This run uses the IHP SG13G2 PDK with a modified .lib file. The gates' delay, capacitance and power values were changed, so the results differ from those of the original IHP SG13G2. The other PDK files (.lef, .gds, wire RC) are unchanged.

[src/rtl/alu_multicycle.sv]
// alu_multicycle: execute-stage ALU with single-cycle logic/arithmetic ops and
// iterative unsigned multiply, divide and remainder. Operands enter through a
// valid/ready handshake; the registered result is offered through a second
// valid/ready handshake and held until the consumer takes it.
module alu_multicycle #(
  parameter int WIDTH = 32
) (
  input  logic             clk,
  input  logic             rst,
  input  logic             in_valid,
  output logic             in_ready,
  input  logic [WIDTH-1:0] a,
  input  logic [WIDTH-1:0] b,
  input  logic [2:0]       op,
  output logic             out_valid,
  input  logic             out_ready,
  output logic [WIDTH-1:0] result,
  output logic             zero,
  output logic             overflow,
  output logic             div_by_zero
);

  // Iteration counter spans exactly WIDTH steps (0 .. WIDTH-1).
  localparam int              CNT_W    = (WIDTH > 1) ? $clog2(WIDTH) : 1;
  localparam logic [CNT_W-1:0] CNT_LAST = CNT_W'(WIDTH - 1);
  localparam logic [CNT_W-1:0] CNT_ONE  = CNT_W'(1);

  localparam logic [2:0] OP_AND  = 3'b000;
  localparam logic [2:0] OP_OR   = 3'b001;
  localparam logic [2:0] OP_ADD  = 3'b010;
  localparam logic [2:0] OP_MUL  = 3'b011;
  localparam logic [2:0] OP_DIVU = 3'b100;
  localparam logic [2:0] OP_REMU = 3'b101;
  localparam logic [2:0] OP_SUB  = 3'b110;
  localparam logic [2:0] OP_SLT  = 3'b111;

  typedef enum logic [1:0] {
    ST_IDLE = 2'b00,
    ST_MUL  = 2'b01,
    ST_DIV  = 2'b10,
    ST_DONE = 2'b11
  } state_t;

  // Signed overflow of a + b: operands agree in sign, result does not.
  function automatic logic add_overflow(input logic sign_a, input logic sign_b,
                                        input logic sign_r);
    return (sign_a == sign_b) && (sign_r != sign_a);
  endfunction

  // Signed overflow of a - b: operands differ in sign, result differs from a.
  function automatic logic sub_overflow(input logic sign_a, input logic sign_b,
                                        input logic sign_r);
    return (sign_a != sign_b) && (sign_r != sign_a);
  endfunction

  state_t             state_r;
  state_t             state_s;
  logic               accept_s;

  // Latched operation and iteration state
  logic [2:0]         op_r;
  logic [CNT_W-1:0]   cnt_r;
  logic [WIDTH-1:0]   acc_r;       // partial product
  logic [WIDTH-1:0]   mcand_r;     // multiplicand, shifted left each step
  logic [WIDTH-1:0]   mplier_r;    // multiplier, shifted right each step
  logic [WIDTH-1:0]   rem_r;       // partial remainder
  logic [WIDTH-1:0]   quo_r;       // dividend bits shift out, quotient bits shift in
  logic [WIDTH-1:0]   divisor_r;

  // Registered outputs
  logic [WIDTH-1:0]   result_r;
  logic               zero_r;
  logic               overflow_r;
  logic               dbz_r;

  // Single-cycle datapath
  logic [WIDTH-1:0]   sum_s;
  logic [WIDTH-1:0]   diff_s;
  logic               slt_s;
  logic [WIDTH-1:0]   alu_res_s;
  logic               alu_ovf_s;
  logic               alu_dbz_s;

  // Iterative datapath
  logic               last_iter_s;
  logic [WIDTH-1:0]   mul_acc_s;
  logic [WIDTH:0]     rem_shift_s;
  logic               div_ge_s;
  logic [WIDTH-1:0]   div_rem_s;
  logic [WIDTH-1:0]   div_quo_s;

  assign sum_s  = a + b;
  assign diff_s = a - b;
  assign slt_s  = ($signed(a) < $signed(b));

  assign last_iter_s = (cnt_r == CNT_LAST);

  // One shift-add step: add the shifted multiplicand when the current
  // multiplier bit is set; only the low WIDTH bits of the product are kept.
  assign mul_acc_s = mplier_r[0] ? (acc_r + mcand_r) : acc_r;

  // One restoring-division step: bring down the next dividend bit and subtract
  // the divisor if it fits. The extra top bit of rem_shift_s keeps the compare
  // exact; the difference itself always fits in WIDTH bits.
  assign rem_shift_s = {rem_r, quo_r[WIDTH-1]};
  assign div_ge_s    = (rem_shift_s >= {1'b0, divisor_r});
  assign div_rem_s   = div_ge_s ? (rem_shift_s[WIDTH-1:0] - divisor_r)
                                : rem_shift_s[WIDTH-1:0];
  assign div_quo_s   = {quo_r[WIDTH-2:0], div_ge_s};

  // Result and flags of every op that completes in the accept cycle,
  // including the divide-by-zero cases of DIVU/REMU.
  always_comb begin
    alu_res_s = {WIDTH{1'b0}};
    alu_ovf_s = 1'b0;
    alu_dbz_s = 1'b0;
    case (op)
      OP_AND: alu_res_s = a & b;
      OP_OR:  alu_res_s = a | b;
      OP_ADD: begin
        alu_res_s = sum_s;
        alu_ovf_s = add_overflow(a[WIDTH-1], b[WIDTH-1], sum_s[WIDTH-1]);
      end
      OP_SUB: begin
        alu_res_s = diff_s;
        alu_ovf_s = sub_overflow(a[WIDTH-1], b[WIDTH-1], diff_s[WIDTH-1]);
      end
      OP_SLT: alu_res_s = {{(WIDTH-1){1'b0}}, slt_s};
      OP_DIVU: begin
        alu_res_s = {WIDTH{1'b1}};
        alu_dbz_s = 1'b1;
      end
      OP_REMU: begin
        alu_res_s = a;
        alu_dbz_s = 1'b1;
      end
      default: begin
        alu_res_s = {WIDTH{1'b0}};
        alu_ovf_s = 1'b0;
        alu_dbz_s = 1'b0;
      end
    endcase
  end

  // Next-state decode and accept strobe; input is taken only in IDLE.
  always_comb begin
    state_s  = state_r;
    accept_s = 1'b0;
    case (state_r)
      ST_IDLE: begin
        if (in_valid) begin
          accept_s = 1'b1;
          case (op)
            OP_MUL: state_s = ST_MUL;
            OP_DIVU, OP_REMU: begin
              if (b == {WIDTH{1'b0}}) begin
                state_s = ST_DONE;
              end else begin
                state_s = ST_DIV;
              end
            end
            default: state_s = ST_DONE;
          endcase
        end else begin
          state_s = ST_IDLE;
        end
      end
      ST_MUL: begin
        if (last_iter_s) begin
          state_s = ST_DONE;
        end else begin
          state_s = ST_MUL;
        end
      end
      ST_DIV: begin
        if (last_iter_s) begin
          state_s = ST_DONE;
        end else begin
          state_s = ST_DIV;
        end
      end
      ST_DONE: begin
        if (out_ready) begin
          state_s = ST_IDLE;
        end else begin
          state_s = ST_DONE;
        end
      end
      default: state_s = ST_IDLE;
    endcase
  end

  // State register; reset abandons any operation in flight.
  always_ff @(posedge clk) begin
    if (rst) begin
      state_r <= ST_IDLE;
    end else begin
      state_r <= state_s;
    end
  end

  // Operand latch, iteration datapath and result registers.
  always_ff @(posedge clk) begin
    if (rst) begin
      op_r       <= 3'b000;
      cnt_r      <= {CNT_W{1'b0}};
      acc_r      <= {WIDTH{1'b0}};
      mcand_r    <= {WIDTH{1'b0}};
      mplier_r   <= {WIDTH{1'b0}};
      rem_r      <= {WIDTH{1'b0}};
      quo_r      <= {WIDTH{1'b0}};
      divisor_r  <= {WIDTH{1'b0}};
      result_r   <= {WIDTH{1'b0}};
      zero_r     <= 1'b0;
      overflow_r <= 1'b0;
      dbz_r      <= 1'b0;
    end else begin
      case (state_r)
        ST_IDLE: begin
          if (accept_s) begin
            op_r      <= op;
            cnt_r     <= {CNT_W{1'b0}};
            acc_r     <= {WIDTH{1'b0}};
            mcand_r   <= a;
            mplier_r  <= b;
            rem_r     <= {WIDTH{1'b0}};
            quo_r     <= a;
            divisor_r <= b;
            if (state_s == ST_DONE) begin
              result_r   <= alu_res_s;
              zero_r     <= (alu_res_s == {WIDTH{1'b0}});
              overflow_r <= alu_ovf_s;
              dbz_r      <= alu_dbz_s;
            end
          end
        end
        ST_MUL: begin
          acc_r    <= mul_acc_s;
          mcand_r  <= mcand_r << 1'b1;
          mplier_r <= mplier_r >> 1'b1;
          cnt_r    <= cnt_r + CNT_ONE;
          if (last_iter_s) begin
            result_r   <= mul_acc_s;
            zero_r     <= (mul_acc_s == {WIDTH{1'b0}});
            overflow_r <= 1'b0;
            dbz_r      <= 1'b0;
          end
        end
        ST_DIV: begin
          rem_r <= div_rem_s;
          quo_r <= div_quo_s;
          cnt_r <= cnt_r + CNT_ONE;
          if (last_iter_s) begin
            if (op_r == OP_REMU) begin
              result_r <= div_rem_s;
              zero_r   <= (div_rem_s == {WIDTH{1'b0}});
            end else begin
              result_r <= div_quo_s;
              zero_r   <= (div_quo_s == {WIDTH{1'b0}});
            end
            overflow_r <= 1'b0;
            dbz_r      <= 1'b0;
          end
        end
        default: begin
          // DONE: result and flags held until the consumer takes them
          result_r <= result_r;
        end
      endcase
    end
  end

  assign in_ready    = (state_r == ST_IDLE);
  assign out_valid   = (state_r == ST_DONE);
  assign result      = result_r;
  assign zero        = zero_r;
  assign overflow    = overflow_r;
  assign div_by_zero = dbz_r;

endmodule

[config.mk]
export PLATFORM = ihp-sg13g2
export DESIGN_NAME = alu_multicycle
export DESIGN_NICKNAME = d
export VERILOG_FILES = /design/src/rtl/alu_multicycle.sv
export SDC_FILE = /design/constraint.sdc
export NUM_CORES = 1
export LEC_CHECK = 0
export ABC_AREA = 1
export BUFFER_PORTS_ARGS = -buffer_cell sg13g2_buf_2
export CAP_MARGIN = 20
export CORE_ASPECT_RATIO = 1.1
export CORE_MARGIN = 24
export CORE_UTILIZATION = 45
export CTS_BUF_LIST = sg13g2_buf_4
export CTS_CLUSTER_SIZE = 6
export DETAILED_ROUTE_END_ITERATION = 7
export LIB_FILES = /design/modified/sg13g2_stdcell_typ_1p20V_25C.lib
export SLEW_MARGIN = 20
export SYNTH_ARGS = -nofsm -noshare
export SYNTH_HDL_FRONTEND = slang
export SYNTH_SLANG_ARGS = --single-unit
[constraint.sdc]
create_clock -name clk -period 8.7 [get_ports clk]
set_clock_uncertainty 0.05 [all_clocks]
set_input_delay 0.87 -clock clk [delete_from_list [all_inputs] [get_ports clk]]
set_output_delay 0.87 -clock clk [all_outputs]
set_load 0.05 [all_outputs]
[ihp-sg13g2_excerpts/config.mk]
# From ihp-sg13g2/config.mk (excerpt)
# A value set with ?= is a default, which the design's own settings replace.
export DONT_USE_CELLS += \
sg13g2_lgcp_1 \
sg13g2_sighold \
sg13g2_slgcp_1 \
sg13g2_dfrbp_2
export MIN_ROUTING_LAYER    ?= Metal2
export MAX_ROUTING_LAYER    ?= Metal5
[ihp-sg13g2_excerpts/tech.lef]
# From ihp-sg13g2/lef/sg13g2_tech.lef (excerpt)
LAYER Metal1
  TYPE ROUTING ;
  DIRECTION HORIZONTAL ;
  PITCH 0.42 ;
  WIDTH 0.16 ;
END Metal1
LAYER Metal2
  TYPE ROUTING ;
  DIRECTION VERTICAL ;
  PITCH 0.48 ;
  WIDTH 0.20 ;
END Metal2
LAYER Metal3
  TYPE ROUTING ;
  DIRECTION HORIZONTAL ;
  PITCH 0.42 ;
  WIDTH 0.20 ;
END Metal3
LAYER Metal4
  TYPE ROUTING ;
  DIRECTION VERTICAL ;
  PITCH 0.48 ;
  WIDTH 0.20 ;
END Metal4
LAYER Metal5
  TYPE ROUTING ;
  DIRECTION HORIZONTAL ;
  PITCH 0.42 ;
  WIDTH 0.20 ;
END Metal5
# From ihp-sg13g2/lef/sg13g2_stdcell.lef (excerpt)
SITE CoreSite
  CLASS CORE ;
  SIZE 0.48 BY 3.78 ;
END CoreSite
[ihp-sg13g2_excerpts/setRC.tcl]
# From ihp-sg13g2/setRC.tcl (excerpt)
# Resistance in kohm and capacitance in pF, per um of wire. Final timing uses extracted values instead.
set_layer_rc -layer Metal2 -resistance 2.53519E-03 -capacitance 1.69121E-04
set_layer_rc -layer Metal3 -resistance 1.54329E-03 -capacitance 1.82832E-04
set_layer_rc -layer Metal4 -resistance 6.31424E-04 -capacitance 1.66454E-04
set_layer_rc -layer Metal5 -resistance 6.84051E-04 -capacitance 8.57431E-05
set_wire_rc -signal -resistance 2.07259E-03 -capacitance 1.73072E-04
set_wire_rc -clock -resistance 2.48603E-03 -capacitance 1.44812E-04
[ihp-sg13g2_excerpts/modified/cells.lib]
/* Modified .lib (not the original IHP SG13G2 values) */
/* Excerpt of the modified library that the flow read. Cells: for some kinds of gate, the type with
   the most instances after synthesis (run 1). Some cells of the worst setup path after layout (run
   1) are included. Some of that path's arcs have their delay table, with only the index points near
   the path's slews and loads. Of an arc's conditions, only those that set its delay on the path are
   kept. Further tables are examples, with their first few index points only. Everything else is
   left out. */
/* /design/modified/sg13g2_stdcell_typ_1p20V_25C.lib (modified) */
library (sg13g2_stdcell_typ_1p20V_25C) {
  delay_model : table_lookup;
  capacitive_load_unit (1,pf);
  leakage_power_unit : "1pW";
  time_unit : "1ns";
  voltage_unit : "1V";
  input_threshold_pct_fall : 50;
  input_threshold_pct_rise : 50;
  nom_voltage : 1.2;
  output_threshold_pct_fall : 50;
  output_threshold_pct_rise : 50;
  slew_lower_threshold_pct_fall : 20;
  slew_lower_threshold_pct_rise : 20;
  slew_upper_threshold_pct_fall : 80;
  slew_upper_threshold_pct_rise : 80;
  power_lut_template (POWER_7x7ds1) {
    variable_1 : input_transition_time;
    variable_2 : total_output_net_capacitance;
  }
  lu_table_template (TIMING_DELAY_7x7ds1) {
    variable_1 : input_net_transition;
    variable_2 : total_output_net_capacitance;
  }
  power_lut_template (passive_POWER_7x1ds1) {
    variable_1 : input_transition_time;
  }
  cell (sg13g2_a21oi_1) {
    area : 9.072;
    cell_leakage_power : 207.203;
    pin (Y) {
      direction : "output";
      function : "!((A1*A2)+B1)";
      internal_power () {
        related_pin : "B1";
        rise_power (POWER_7x7ds1) {
          index_1 ("0.0186, 0.0966");
          index_2 ("0.001, 0.0234");
          values ( \
            "0.00255754, 0.00306783", \
            "0.00248975, 0.00278401" \
          );
        }
      }
    }
    pin (A1) {
      direction : "input";
      capacitance : 0.00277281;
    }
    pin (A2) {
      direction : "input";
      capacitance : 0.00280553;
    }
    pin (B1) {
      direction : "input";
      capacitance : 0.00264803;
    }
  }
  cell (sg13g2_a21oi_2) {
    area : 14.5152;
    pin (Y) {
      direction : "output";
      function : "!((A1*A2)+B1)";
      timing () {
        related_pin : "A1";
        timing_sense : negative_unate;
        timing_type : combinational;
        cell_fall (TIMING_DELAY_7x7ds1) {
          index_1 ("0.0186, 0.0966, 0.174");
          index_2 ("0.001, 0.0468");
          values ( \
            "0.0306803, 0.113585", \
            "0.0541653, 0.149311", \
            "0.0685655, 0.180616" \
          );
        }
      }
    }
    pin (A1) {
      direction : "input";
      capacitance : 0.005348;
    }
    pin (A2) {
      direction : "input";
      capacitance : 0.00559386;
    }
    pin (B1) {
      direction : "input";
      capacitance : 0.0051889;
    }
  }
  cell (sg13g2_and2_1) {
    area : 9.072;
    cell_leakage_power : 258.707;
    pin (X) {
      direction : "output";
      function : "(A*B)";
      timing () {
        related_pin : "A";
        timing_sense : positive_unate;
        timing_type : combinational;
        cell_rise (TIMING_DELAY_7x7ds1) {
          index_1 ("0.0186, 0.0966");
          index_2 ("0.001, 0.0234, 0.039");
          values ( \
            "0.0649715, 0.13238, 0.175209", \
            "0.0965175, 0.16488, 0.207635" \
          );
        }
      }
    }
    pin (A) {
      direction : "input";
      capacitance : 0.00170352;
    }
    pin (B) {
      direction : "input";
      capacitance : 0.0016992;
    }
  }
  cell (sg13g2_buf_1) {
    area : 7.2576;
    cell_leakage_power : 172.095;
    pin (X) {
      direction : "output";
      function : "A";
      timing () {
        related_pin : "A";
        timing_sense : positive_unate;
        timing_type : combinational;
        cell_rise (TIMING_DELAY_7x7ds1) {
          index_1 ("0.0966, 0.174, 0.3294, 0.6408");
          index_2 ("0.0234, 0.039, 0.0648");
          values ( \
            "0.201458, 0.260381, 0.357332", \
            "0.230552, 0.289363, 0.386477", \
            "0.27365, 0.332351, 0.429026", \
            "0.336161, 0.394358, 0.49091" \
          );
        }
      }
    }
    pin (A) {
      direction : "input";
      capacitance : 0.00151647;
    }
  }
  cell (sg13g2_dfrbpq_1) {
    area : 48.9888;
    cell_leakage_power : 709.617;
    pin (Q) {
      direction : "output";
      function : "IQ";
      timing () {
        related_pin : "CLK";
        timing_sense : non_unate;
        timing_type : rising_edge;
        cell_rise (TIMING_DELAY_7x7ds1) {
          index_1 ("0.0186, 0.0966");
          index_2 ("0.001, 0.0234");
          values ( \
            "0.206332, 0.292454", \
            "0.255926, 0.342807" \
          );
        }
      }
    }
    pin (CLK) {
      direction : "input";
      capacitance : 0.00229883;
      internal_power () {
        rise_power (passive_POWER_7x1ds1) {
          index_1 ("0.0186, 0.0966");
          values ( \
            "0.0142504, 0.013752" \
          );
        }
      }
    }
    pin (D) {
      direction : "input";
      capacitance : 0.00117828;
    }
    pin (RESET_B) {
      direction : "input";
      capacitance : 0.00422193;
    }
    ff (IQ,IQN) {
      clear : "RESET_B'";
      clocked_on : "CLK";
      next_state : "D";
    }
  }
  cell (sg13g2_inv_1) {
    area : 5.4432;
    cell_leakage_power : 168.849;
    pin (Y) {
      direction : "output";
      function : "!(A)";
    }
    pin (A) {
      direction : "input";
      capacitance : 0.00229396;
    }
  }
  cell (sg13g2_inv_2) {
    area : 7.2576;
    pin (Y) {
      direction : "output";
      function : "!(A)";
      timing () {
        related_pin : "A";
        timing_sense : negative_unate;
        timing_type : combinational;
        cell_fall (TIMING_DELAY_7x7ds1) {
          index_1 ("0.0186, 0.0966");
          index_2 ("0.001, 0.0468");
          values ( \
            "0.0198982, 0.0824169", \
            "0.0393508, 0.134836" \
          );
        }
      }
    }
    pin (A) {
      direction : "input";
      capacitance : 0.0045399;
    }
  }
  cell (sg13g2_nand2_1) {
    area : 7.2576;
    cell_leakage_power : 216.926;
    pin (Y) {
      direction : "output";
      function : "!(A*B)";
      internal_power () {
        related_pin : "B";
        rise_power (POWER_7x7ds1) {
          index_1 ("0.0186, 0.0966");
          index_2 ("0.001, 0.0234");
          values ( \
            "0.00174552, 0.00187754", \
            "0.00160901, 0.00175573" \
          );
        }
      }
    }
    pin (A) {
      direction : "input";
      capacitance : 0.00282821;
    }
    pin (B) {
      direction : "input";
      capacitance : 0.00291856;
    }
  }
  cell (sg13g2_nand2_2) {
    area : 10.8864;
    pin (Y) {
      direction : "output";
      function : "!(A*B)";
      timing () {
        related_pin : "A";
        timing_sense : negative_unate;
        timing_type : combinational;
        cell_fall (TIMING_DELAY_7x7ds1) {
          index_1 ("0.0186, 0.0966, 0.174");
          index_2 ("0.001, 0.0468, 0.078");
          values ( \
            "0.0294245, 0.136196, 0.206684", \
            "0.0515841, 0.180078, 0.251422", \
            "0.064087, 0.218194, 0.293915" \
          );
        }
      }
    }
    pin (A) {
      direction : "input";
      capacitance : 0.00547979;
    }
    pin (B) {
      direction : "input";
      capacitance : 0.00559887;
    }
  }
  cell (sg13g2_nor2_1) {
    area : 7.2576;
    cell_leakage_power : 112.776;
    pin (Y) {
      direction : "output";
      function : "!(A+B)";
    }
    pin (A) {
      direction : "input";
      capacitance : 0.00288865;
    }
    pin (B) {
      direction : "input";
      capacitance : 0.00277311;
    }
  }
  cell (sg13g2_nor2_2) {
    area : 10.8864;
    pin (Y) {
      direction : "output";
      function : "!(A+B)";
      timing () {
        related_pin : "B";
        timing_sense : negative_unate;
        timing_type : combinational;
        cell_rise (TIMING_DELAY_7x7ds1) {
          index_1 ("0.0186, 0.0966, 0.174, 0.3294");
          index_2 ("0.001, 0.0234");
          values ( \
            "0.0453489, 0.145003", \
            "0.075314, 0.194533", \
            "0.0907332, 0.235955", \
            "0.112117, 0.299296" \
          );
        }
      }
    }
    pin (A) {
      direction : "input";
      capacitance : 0.00551315;
    }
    pin (B) {
      direction : "input";
      capacitance : 0.0053241;
    }
  }
  cell (sg13g2_o21ai_1) {
    area : 9.072;
    cell_leakage_power : 307.735;
    pin (Y) {
      direction : "output";
      function : "!((A1+A2)*B1)";
      timing () {
        related_pin : "B1";
        timing_sense : negative_unate;
        timing_type : combinational;
        when : "(!A1 * A2)";
        cell_rise (TIMING_DELAY_7x7ds1) {
          index_1 ("0.0186, 0.0966");
          index_2 ("0.001, 0.0234");
          values ( \
            "0.0340747, 0.135022", \
            "0.0649896, 0.191433" \
          );
        }
      }
    }
    pin (A1) {
      direction : "input";
      capacitance : 0.00323669;
    }
    pin (A2) {
      direction : "input";
      capacitance : 0.00320698;
    }
    pin (B1) {
      direction : "input";
      capacitance : 0.00308124;
    }
  }
  cell (sg13g2_tiehi) {
    area : 7.2576;
    cell_leakage_power : 156.778;
    pin (L_HI) {
      direction : "output";
      function : "1";
    }
  }
  cell (sg13g2_xnor2_1) {
    area : 14.5152;
    cell_leakage_power : 321.366;
    pin (Y) {
      direction : "output";
      function : "!(A^B)";
      timing () {
        related_pin : "A";
        timing_sense : non_unate;
        timing_type : combinational;
        cell_rise (TIMING_DELAY_7x7ds1) {
          index_1 ("0.0186, 0.0966");
          index_2 ("0.001, 0.0234, 0.039");
          values ( \
            "0.056028, 0.192007, 0.284637", \
            "0.0843959, 0.22514, 0.318145" \
          );
        }
      }
    }
    pin (A) {
      direction : "input";
      capacitance : 0.00511583;
    }
    pin (B) {
      direction : "input";
      capacitance : 0.00463036;
    }
  }
}
(results with the modified .lib)
== Cells and area after synthesis (run 1), for the excerpt's cell types ==
{| class="wikitable"
|+ Cells by type
! library cell !! number !! area of all instances (µm²)
|-
| nand2_1 || 677 || 4,913.4
|-
| inv_1 || 451 || 2,454.9
|-
| a21oi_1 || 408 || 3,701.4
|-
| dfrbpq_1 || 237 || 11,610.3
|-
| buf_1 || 220 || 1,596.7
|-
| o21ai_1 || 211 || 1,914.2
|-
| nor2_1 || 193 || 1,400.7
|-
| nand2_2 || 129 || 1,404.3
|-
| a21oi_2 || 52 || 754.8
|-
| xnor2_1 || 52 || 754.8
|-
| inv_2 || 32 || 232.2
|-
| and2_1 || 24 || 217.7
|-
| nor2_2 || 14 || 152.4
|-
| tiehi || 1 || 7.3
|-
| other types (21) || 608 || 7,561.6
|-
| total || 3,309 || 38,676.8
|}

== Cell delays on the worst setup path of the routed design (run 1) ==
Loads are pin plus wire capacitance. Wire resistance can move a delay away from a plain table lookup.

* Kind: register to register
* Launch clock arrival: 0.6144 ns

{| class="wikitable"
|+ Arcs
! library cell !! arc !! transitions !! wire delay to the input (ns) !! input transition (ns) !! fanout !! load (pF) !! cell delay (ns)
|-
| dfrbpq_1 || CLK -> Q || rise -> rise || 0.0000 || 0.0517 || 3 || 0.0136 || 0.2760
|-
| nand2_1 || B -> Y || rise -> fall || 0.0001 || 0.0844 || 2 || 0.0151 || 0.1280
|-
| a21oi_2 || A1 -> Y || fall -> rise || 0.0002 || 0.1055 || 2 || 0.0157 || 0.0980
|-
| inv_2 || A -> Y || rise -> fall || 0.0003 || 0.0756 || 1 || 0.0059 || 0.0434
|-
| nand2_2 || A -> Y || fall -> rise || 0.0000 || 0.0282 || 1 || 0.0060 || 0.0321
|-
| nand2_2 || A -> Y || rise -> fall || 0.0000 || 0.0422 || 2 || 0.0192 || 0.0810
|-
| nand2_2 || A -> Y || fall -> rise || 0.0004 || 0.0741 || 2 || 0.0099 || 0.0527
|-
| a21oi_2 || A1 -> Y || rise -> fall || 0.0001 || 0.0457 || 2 || 0.0104 || 0.0568
|-
| nand2_1 || A -> Y || fall -> rise || 0.0001 || 0.0445 || 1 || 0.0062 || 0.0489
|-
| a21oi_2 || A1 -> Y || rise -> fall || 0.0001 || 0.0517 || 2 || 0.0126 || 0.0629
|-
| nand2_2 || A -> Y || fall -> rise || 0.0001 || 0.0508 || 1 || 0.0069 || 0.0401
|-
| nand2_2 || A -> Y || rise -> fall || 0.0001 || 0.0360 || 2 || 0.0128 || 0.0631
|-
| [... 22 more ...] || n/a || n/a || n/a || n/a || n/a || n/a || n/a
|-
| buf_1 || A -> X || rise -> rise || 0.0016 || 0.2296 || 6 || 0.0246 || 0.2505
|-
| buf_1 || A -> X || rise -> rise || 0.0003 || 0.1454 || 8 || 0.0354 || 0.2645
|-
| nand2_1 || A -> Y || rise -> fall || 0.0009 || 0.2025 || 1 || 0.0039 || 0.0927
|-
| o21ai_1 || B1 -> Y || fall -> rise || 0.0000 || 0.0680 || 2 || 0.0069 || 0.0846
|-
| nand2_1 || B -> Y || rise -> fall || 0.0001 || 0.1530 || 1 || 0.0033 || 0.0869
|-
| nor2_1 || B -> Y || fall -> rise || 0.0000 || 0.0580 || 1 || 0.0175 || 0.2174
|-
| nand3_1 || A -> Y || rise -> fall || 0.0005 || 0.2346 || 1 || 0.0057 || 0.1403
|-
| nor2_2 || B -> Y || fall -> rise || 0.0000 || 0.1119 || 1 || 0.0042 || 0.0959
|-
| nand2_1 || B -> Y || rise -> fall || 0.0000 || 0.0770 || 1 || 0.0060 || 0.0808
|-
| nand2_1 || A -> Y || fall -> rise || 0.0001 || 0.0528 || 1 || 0.0184 || 0.0943
|-
| a21oi_2 || A1 -> Y || rise -> fall || 0.0006 || 0.1026 || 1 || 0.0075 || 0.0689
|-
| a21oi_2 || A1 -> Y || fall -> rise || 0.0001 || 0.0599 || 1 || 0.0016 || 0.0488
|}

* Data arrival time: 4.5234 ns
* Required time: 9.1328 ns
* Slack: 4.6094 ns

(results with the modified .lib)
==> out/results.ini, run 1 <==
[status]
status = finished with violations
failed_checks = max-fanout violations

[sta]
clock.fmax_mhz = 244
finalSetupTns_ns = 0
period_minus_slack_ns = 4.09
drv_fanout = 1
hold_violations = 0
fin_crit_sh = 0.470
setup_viol = 0
tightest_slew_ns = 0.573
drv_slew = 0
rsz0062_at_grt = false
maxSlewHeadroom = 0.772

[routing]
drc = 0
post_drt_wl_per_cell_um = 25.1
routed-via-count = 20500
drt_first_pass_iters = 5
drt_iter0_drc = 1306
ant_nets = 0
drt-vias-per-instance = 5.62
routed_wl_um = 91400

[synthesis]
synth_compound_area_frac = 0.183
synthSimpleGateAreaFrac = 0.310
synth_cells = 3309
synth_area_leaders = dfrbpq_1, nand2_1, a21oi_1
yosysMostFrequentCell = nand2_1
synth_comb_area_leader = simple AND/OR/NAND/NOR gates
synth.area.mux_share = 0
yosys_register_bits = 237
yosysTopAreaCell = dfrbpq_1
synth.distinct_cells = 35
yosys_warnings = 1
netlist.area_leader.share = 0.300
synth.avg_cell_area_um2 = 11.7
ys_seq_area_frac = 0.300
synth_common_cells = nand2_1, inv_1, a21oi_1, dfrbpq_1, buf_1
synth_xor_area_frac = 0.0342
ys.flop_type = dfrbpq_1
syn_area_um2 = 38700

[hold_path]
hold_depth = 2
hold_path_class = register to register

[clock_network]
cts_root_buffer = buf_4
cts_sinks = 237
clock_latency_ns = 0.63
clk_path_buf_depth = 3
ctsHoldBuffers = 0
cts.clk_slew.worst_paths_ns = 0.05
cts_max_level = 4
cts_resized = 0
cts_made_buffers = 74
cts_tree = done
cts_setup_buffers = 0

[grt]
grt_usage = 0.101
grt_overflow = 0
grt_start_max_net_pins = 17
grt_pass1_vias = 20000
grt_pass1_wl_um = 137000
antenna_found_initial = 0

[setup_path]
critPathLaunchType = register
worstPathMaxFanout = 8
critPathKind = register to register
worstRegToRegCells = 45
critPathBufInv = 4
critPathSlowestCell = dfrbpq_1
worst_path_most_repeated_cell = nand2_2
crit_required_ns = 9.13
cp_top_family = simple AND/OR/NAND/NOR gates
arrival_ns = 4.52
endpoint_kind = register
slowest_delay_ns = 0.28
cp.depth = 45

[floorplan]
die_area_um2 = 116000
rows = 80
fp.dieH_um = 355
dieWidth_um = 328
core_um2 = 84500
ios = 108
tapCellCount = 0
initial_core_util = 0.458

[final_layout]
final_cells = 3640
n_antenna_cell = 0
area_delta_synth_final_pct = 4.41
layout-drive-gt1-share = 0.127
nets = 3679

[place]
io_buffer_count = 107
dp_hpwl_um = 74000
numPlacedInstances = 3532
place_congestion = 0.505

[power_and_ir_drop]
irDropWorstVdd_mv = 3.33
power_leakage_nw = 7350
p_per_area_nw_per_um2 = 85.3

[flow_run]
cap_violations = 0

==> per-stage QoR <==
stage | util | hold WS, ns | power, mW | worst slack (ns) | instance area (um^2)
global route | 0.478 | 0.311 | 3.58 | 4.16 | 40400
CTS | 0.478 | 0.327 | 3.44 | 4.61 | 40400
detailed placement | 0.460 | 0.307 | 2.72 | 4.39 | 38800
global placement | 0.460 | 0.304 | 2.72 | 4.43 | 38800
floorplan | - | 0.286 | 2.60 | 5.20 | 40400
finish | 0.478 | 0.326 | 3.45 | 4.61 | 40400
==> worst reg2reg max path, delay by kind of cell, from the launching register on <==
kind / cells / stage delay [ns]
buffers and inverters: 4 / 0.80
flip-flops: 1 / 0.28
AND/OR/NAND/NOR: 34 / 2.33
AO/OA/AOI/OAI: 7 / 0.49
==> worst paths after layout <==
kind | startpoint | end | slack, ns
max | divisor_r[0] | zero | 4.61
min | div_by_zero | div_by_zero | 0.33
max reg2reg | divisor_r[0] | zero | 4.61
min reg2reg | div_by_zero | div_by_zero | 0.33
==> routing by layer <==
| layer | part of all wire | routed length, um | global-route usage | vias up |
|---|---|---|---|---|
| Metal1 | - | - | - | 10900 |
| Metal4 | 0.045 | 4080 | 0.000835 | 2 |
| Metal3 | 0.48 | 43900 | 0.177 | 566 |
| Metal5 | 0.000022 | 2 | 0 | - |
| Metal2 | 0.48 | 43400 | 0.233 | 8989 |
==> final cells by class <==
type                    count  area [um^2]
clock inverters             3         21.8
fillers                  5448        44100
clock buffers             105         1520
flip-flops and latches    237        11600
inverters                 486         2720
multi-input cells        2268        20400
tie cells                 237         1720
repair buffers            304         2400
==> logic make-up (layout without fill, tap and decap cells) <==
kind of cell | after synthesis | after routing
buffers and inverters | 803 | 898
other | 1 | 237
DFF | 237 | 237
xor gates and xnor gates | 91 | 91
AOI/OAI and AO/OA | 727 | 727
and+or+nand+nor | 1450 | 1450
==> power breakdown <==
part	switching [mW]	internal (mW)	total [mW]
combinational	0.416	0.212	0.629
clock	0.290	0.447	0.743
sequential	0.0397	2.03	2.07
total	0.745	2.69	3.45
==> state kept, by name, summed over array words and instances, names as in the netlist <==
| name | flops |
|---|---|
| overflow | 1 |
| state_r | 2 |
| divisor_r | 32 |
| zero | 1 |
| quo_r | 32 |
| result | 32 |
| mplier_r | 32 |
| acc_r | 32 |
| rem_r | 32 |
| mcand_r | 32 |
| op_r | 3 |
| cnt_r | 5 |
| div_by_zero | 1 |
==> cell usage in the layout (no fill, tap or decap), types with 129 or more instances in the layout <==
master / count
nand2_1: 677
dfrbpq_1: 237
tiehi: 237
nand2b_1: 147
a21oi_1: 408
inv_1: 451
nor2_1: 193
o21ai_1: 211
buf_1: 197
nand2_2: 129
nand3_1: 212
No activity file was read; power rests on OpenSTA's default activity.
==> inputs of run 2 (changes only) <==
==> constraint.sdc (replaced) <==
create_clock -name clk -period 4.28 [get_ports clk]
set_clock_uncertainty 0.05 [all_clocks]
set_input_delay 0.428 -clock clk [delete_from_list [all_inputs] [get_ports clk]]
set_output_delay 0.428 -clock clk [all_outputs]
set_load 0.05 [all_outputs]
(results with the modified .lib)
==> run 2 against run 1 <==
  * The flow still finishes with violations (max-fanout violations)
  * Setup slack worse by 4.2 ns
  * Design area is 0.26% higher
  * Highest routed layer unchanged
  * Worst hold slack worse by 0.21 ns
  * Non-clock buffer count is 1 higher
  * Sequential power is 100% higher
  * Cell count is 0.19% higher
  * Total power is 100% higher
  * First-iteration DRC count is 6.4% lower
  * Critical path depth is 1 lower
  * Register-to-register slack worse by 4.2 ns
  * Global-route usage is 0.068 points higher
==> out/results.ini, run 2 (synthesis results as in run 1) <==
[final_layout]
final_common_cell = nand2_1
n_antenna_cell = 0  ; unchanged
final_cells = 3647  ; +0.19%
final_cell_mix = nand2_1, inv_1, a21oi_1
area_delta_synth_final_pct = 4.68
layout-drive-gt1-share = 0.129  ; +0.00195
nets = 3682  ; +0.082%

[routing]
drt_first_pass_iters = 5  ; unchanged
drt-vias-per-instance = 5.67  ; +0.89%
ant_nets = 0  ; unchanged
drt_iter0_drc = 1223  ; -6.4%
routed_wl_um = 92000  ; +0.67%
routed-via-count = 20700  ; +1.1%
post_drt_wl_per_cell_um = 25.2  ; +0.48%
drc = 0  ; unchanged

[setup_path]
worstPathMaxFanout = 8  ; unchanged
slowest_delay_ns = 0.28  ; about the same
critPathLaunchType = register
worst_path_most_repeated_cell = nand2_2
crit_required_ns = 4.71  ; -4.42 ns
critPathSlowestCell = dfrbpq_1
critPathKind = register to register
arrival_ns = 4.29  ; -0.23 ns
endpoint_kind = register

[clock_network]
cts_max_level = 4  ; unchanged
clk_path_buf_depth = 3  ; unchanged
cts_sinks = 237  ; unchanged
cts_made_buffers = 76  ; +2.7%
cts_root_buffer = buf_4
cts.clk_slew.worst_paths_ns = 0.05  ; about the same
clock_latency_ns = 0.63  ; about the same
cts_tree = done
cts_resized = 0  ; unchanged

[sta]
fin_ws_ns = 0.413  ; -4.20 ns
period_minus_slack_ns = 3.87  ; -0.224 ns
tightest_slew_ns = 0.521  ; -0.0512 ns
hold_violations = 0  ; unchanged
drv_fanout = 1  ; unchanged
setup_viol = 0  ; unchanged
maxSlewHeadroom = 0.792  ; +0.0204
clock.fmax_mhz = 259  ; +5.8%
fin_crit_sh = 0.903  ; +0.433
finalSetupTns_ns = 0  ; unchanged
rsz0062_at_grt = false
drv_slew = 0  ; unchanged

[grt]
grtUsagemetal3 = 0.178  ; +0.000898
grt_use_metal2 = 0.233  ; -0.000763
use_metal4 = 0.00352  ; +0.00269
grt_start_max_net_pins = 17  ; unchanged
grt_pass1_vias = 20200  ; +1.1%
grt_busiest_layer = Metal2
grt_overflow = 0  ; unchanged
grt_usage = 0.102  ; +0.000679
grt_pass1_wl_um = 139000  ; +1.1%
antenna_found_initial = 0  ; unchanged

[place]
numPlacedInstances = 3528  ; -0.11%
dp_hpwl_um = 75000  ; +1.4%
place_ws_ns = 0.425  ; -3.97 ns
place_congestion = 0.515  ; +1.9%
io_buffer_count = 107  ; unchanged

[status]
failed_checks = max-fanout violations
status = finished with violations

[floorplan]
rows = 80  ; unchanged
tapCellCount = 0  ; unchanged
core_um2 = 84500  ; unchanged
die_area_um2 = 116000  ; unchanged
dieWidth_um = 328  ; unchanged
fp.dieH_um = 355  ; unchanged
initial_core_util = 0.458  ; unchanged
ios = 108  ; unchanged

[power_and_ir_drop]
p_per_area_nw_per_um2 = 173  ; +100%
intPower_mw = 5.48  ; +100%
swShare = 0.217  ; +0.00124
combPwrFrac = 0.183  ; about the same
seqPwrFrac = 0.601  ; about the same
irDropWorstVdd_mv = 5.91  ; +77%
netSwitchingPower_mw = 1.52  ; +100%
p_clk_frac = 0.216  ; about the same
power_leakage_nw = 7280  ; -0.90%

[flow_run]
cap_violations = 0  ; unchanged

[hold_path]
hold_path_class = primary input to register

-- run 2: worst max-delay path, delay by kind of cell (launching register included) --
family          cells  cell delay (ns)
compound gates      6             0.48
buf+inv             4             0.58
flops               1             0.28
simple gates       34             2.28
-- run 2: per-layer routing --
| metal | wire [um] | vias to the layer above |
|---|---|---|
| Metal5 | 73 | - |
| Metal3 | 43800 | 602 |
| Metal4 | 4710 | 10 |
| Metal1 | - | 10900 |
| Metal2 | 43400 | 9141 |
-- run 2: area by class of cell --
| class | instances | area [um^2] |
|---|---|---|
| fill | 5529 | 44000 |
| multi-input combinational | 2268 | 20400 |
| sequential | 237 | 11600 |
| inverter | 486 | 2720 |
| timing repair buffer | 305 | 2460 |
| tie | 237 | 1720 |
| clock buffer | 104 | 1510 |
| clock inverter | 10 | 83.5 |
-- run 2: worst paths after layout --
check                     from           end  slack (ns)  cells past startpoint
setup / recovery  divisor_r[0]          zero        0.41                     44
hold / removal            b[0]  divisor_r[0]        0.12                      3
setup reg to reg  divisor_r[0]          zero        0.41                     44
hold reg to reg       overflow      overflow        0.32                      2
-- run 2: through the flow --
step	hold WS (ns)	cell area, um^2	util	power (mW)
finish	0.116	40500	0.479	7.01
global route	0.0236	40500	0.479	7.30
CTS	0.0194	40500	0.479	7.01
detailed placement	0.305	38800	0.459	5.53
global placement	0.304	38800	0.459	5.53
floorplan	0.286	40400	-	5.28
-- run 2: power groups by stage --
stage	Clock [mW]	Sequential (mW)	Combinational, mW
2_1_floorplan	0	4.27	1.01
3_3_place_gp	0	4.27	1.26
3_5_place_dp	0	4.27	1.26
4_1_cts	1.52	4.21	1.27
5_1_grt	1.64	4.22	1.43
6_report	1.52	4.21	1.28
-- run 2: timing repair --
item | 4_1_cts | 5_1_grt
hold endpoints to repair | 5 | 2
hold buffers | 3 | 2
setup buffers | 0 | 0
endpoints found under the setup margin | 0 | 0
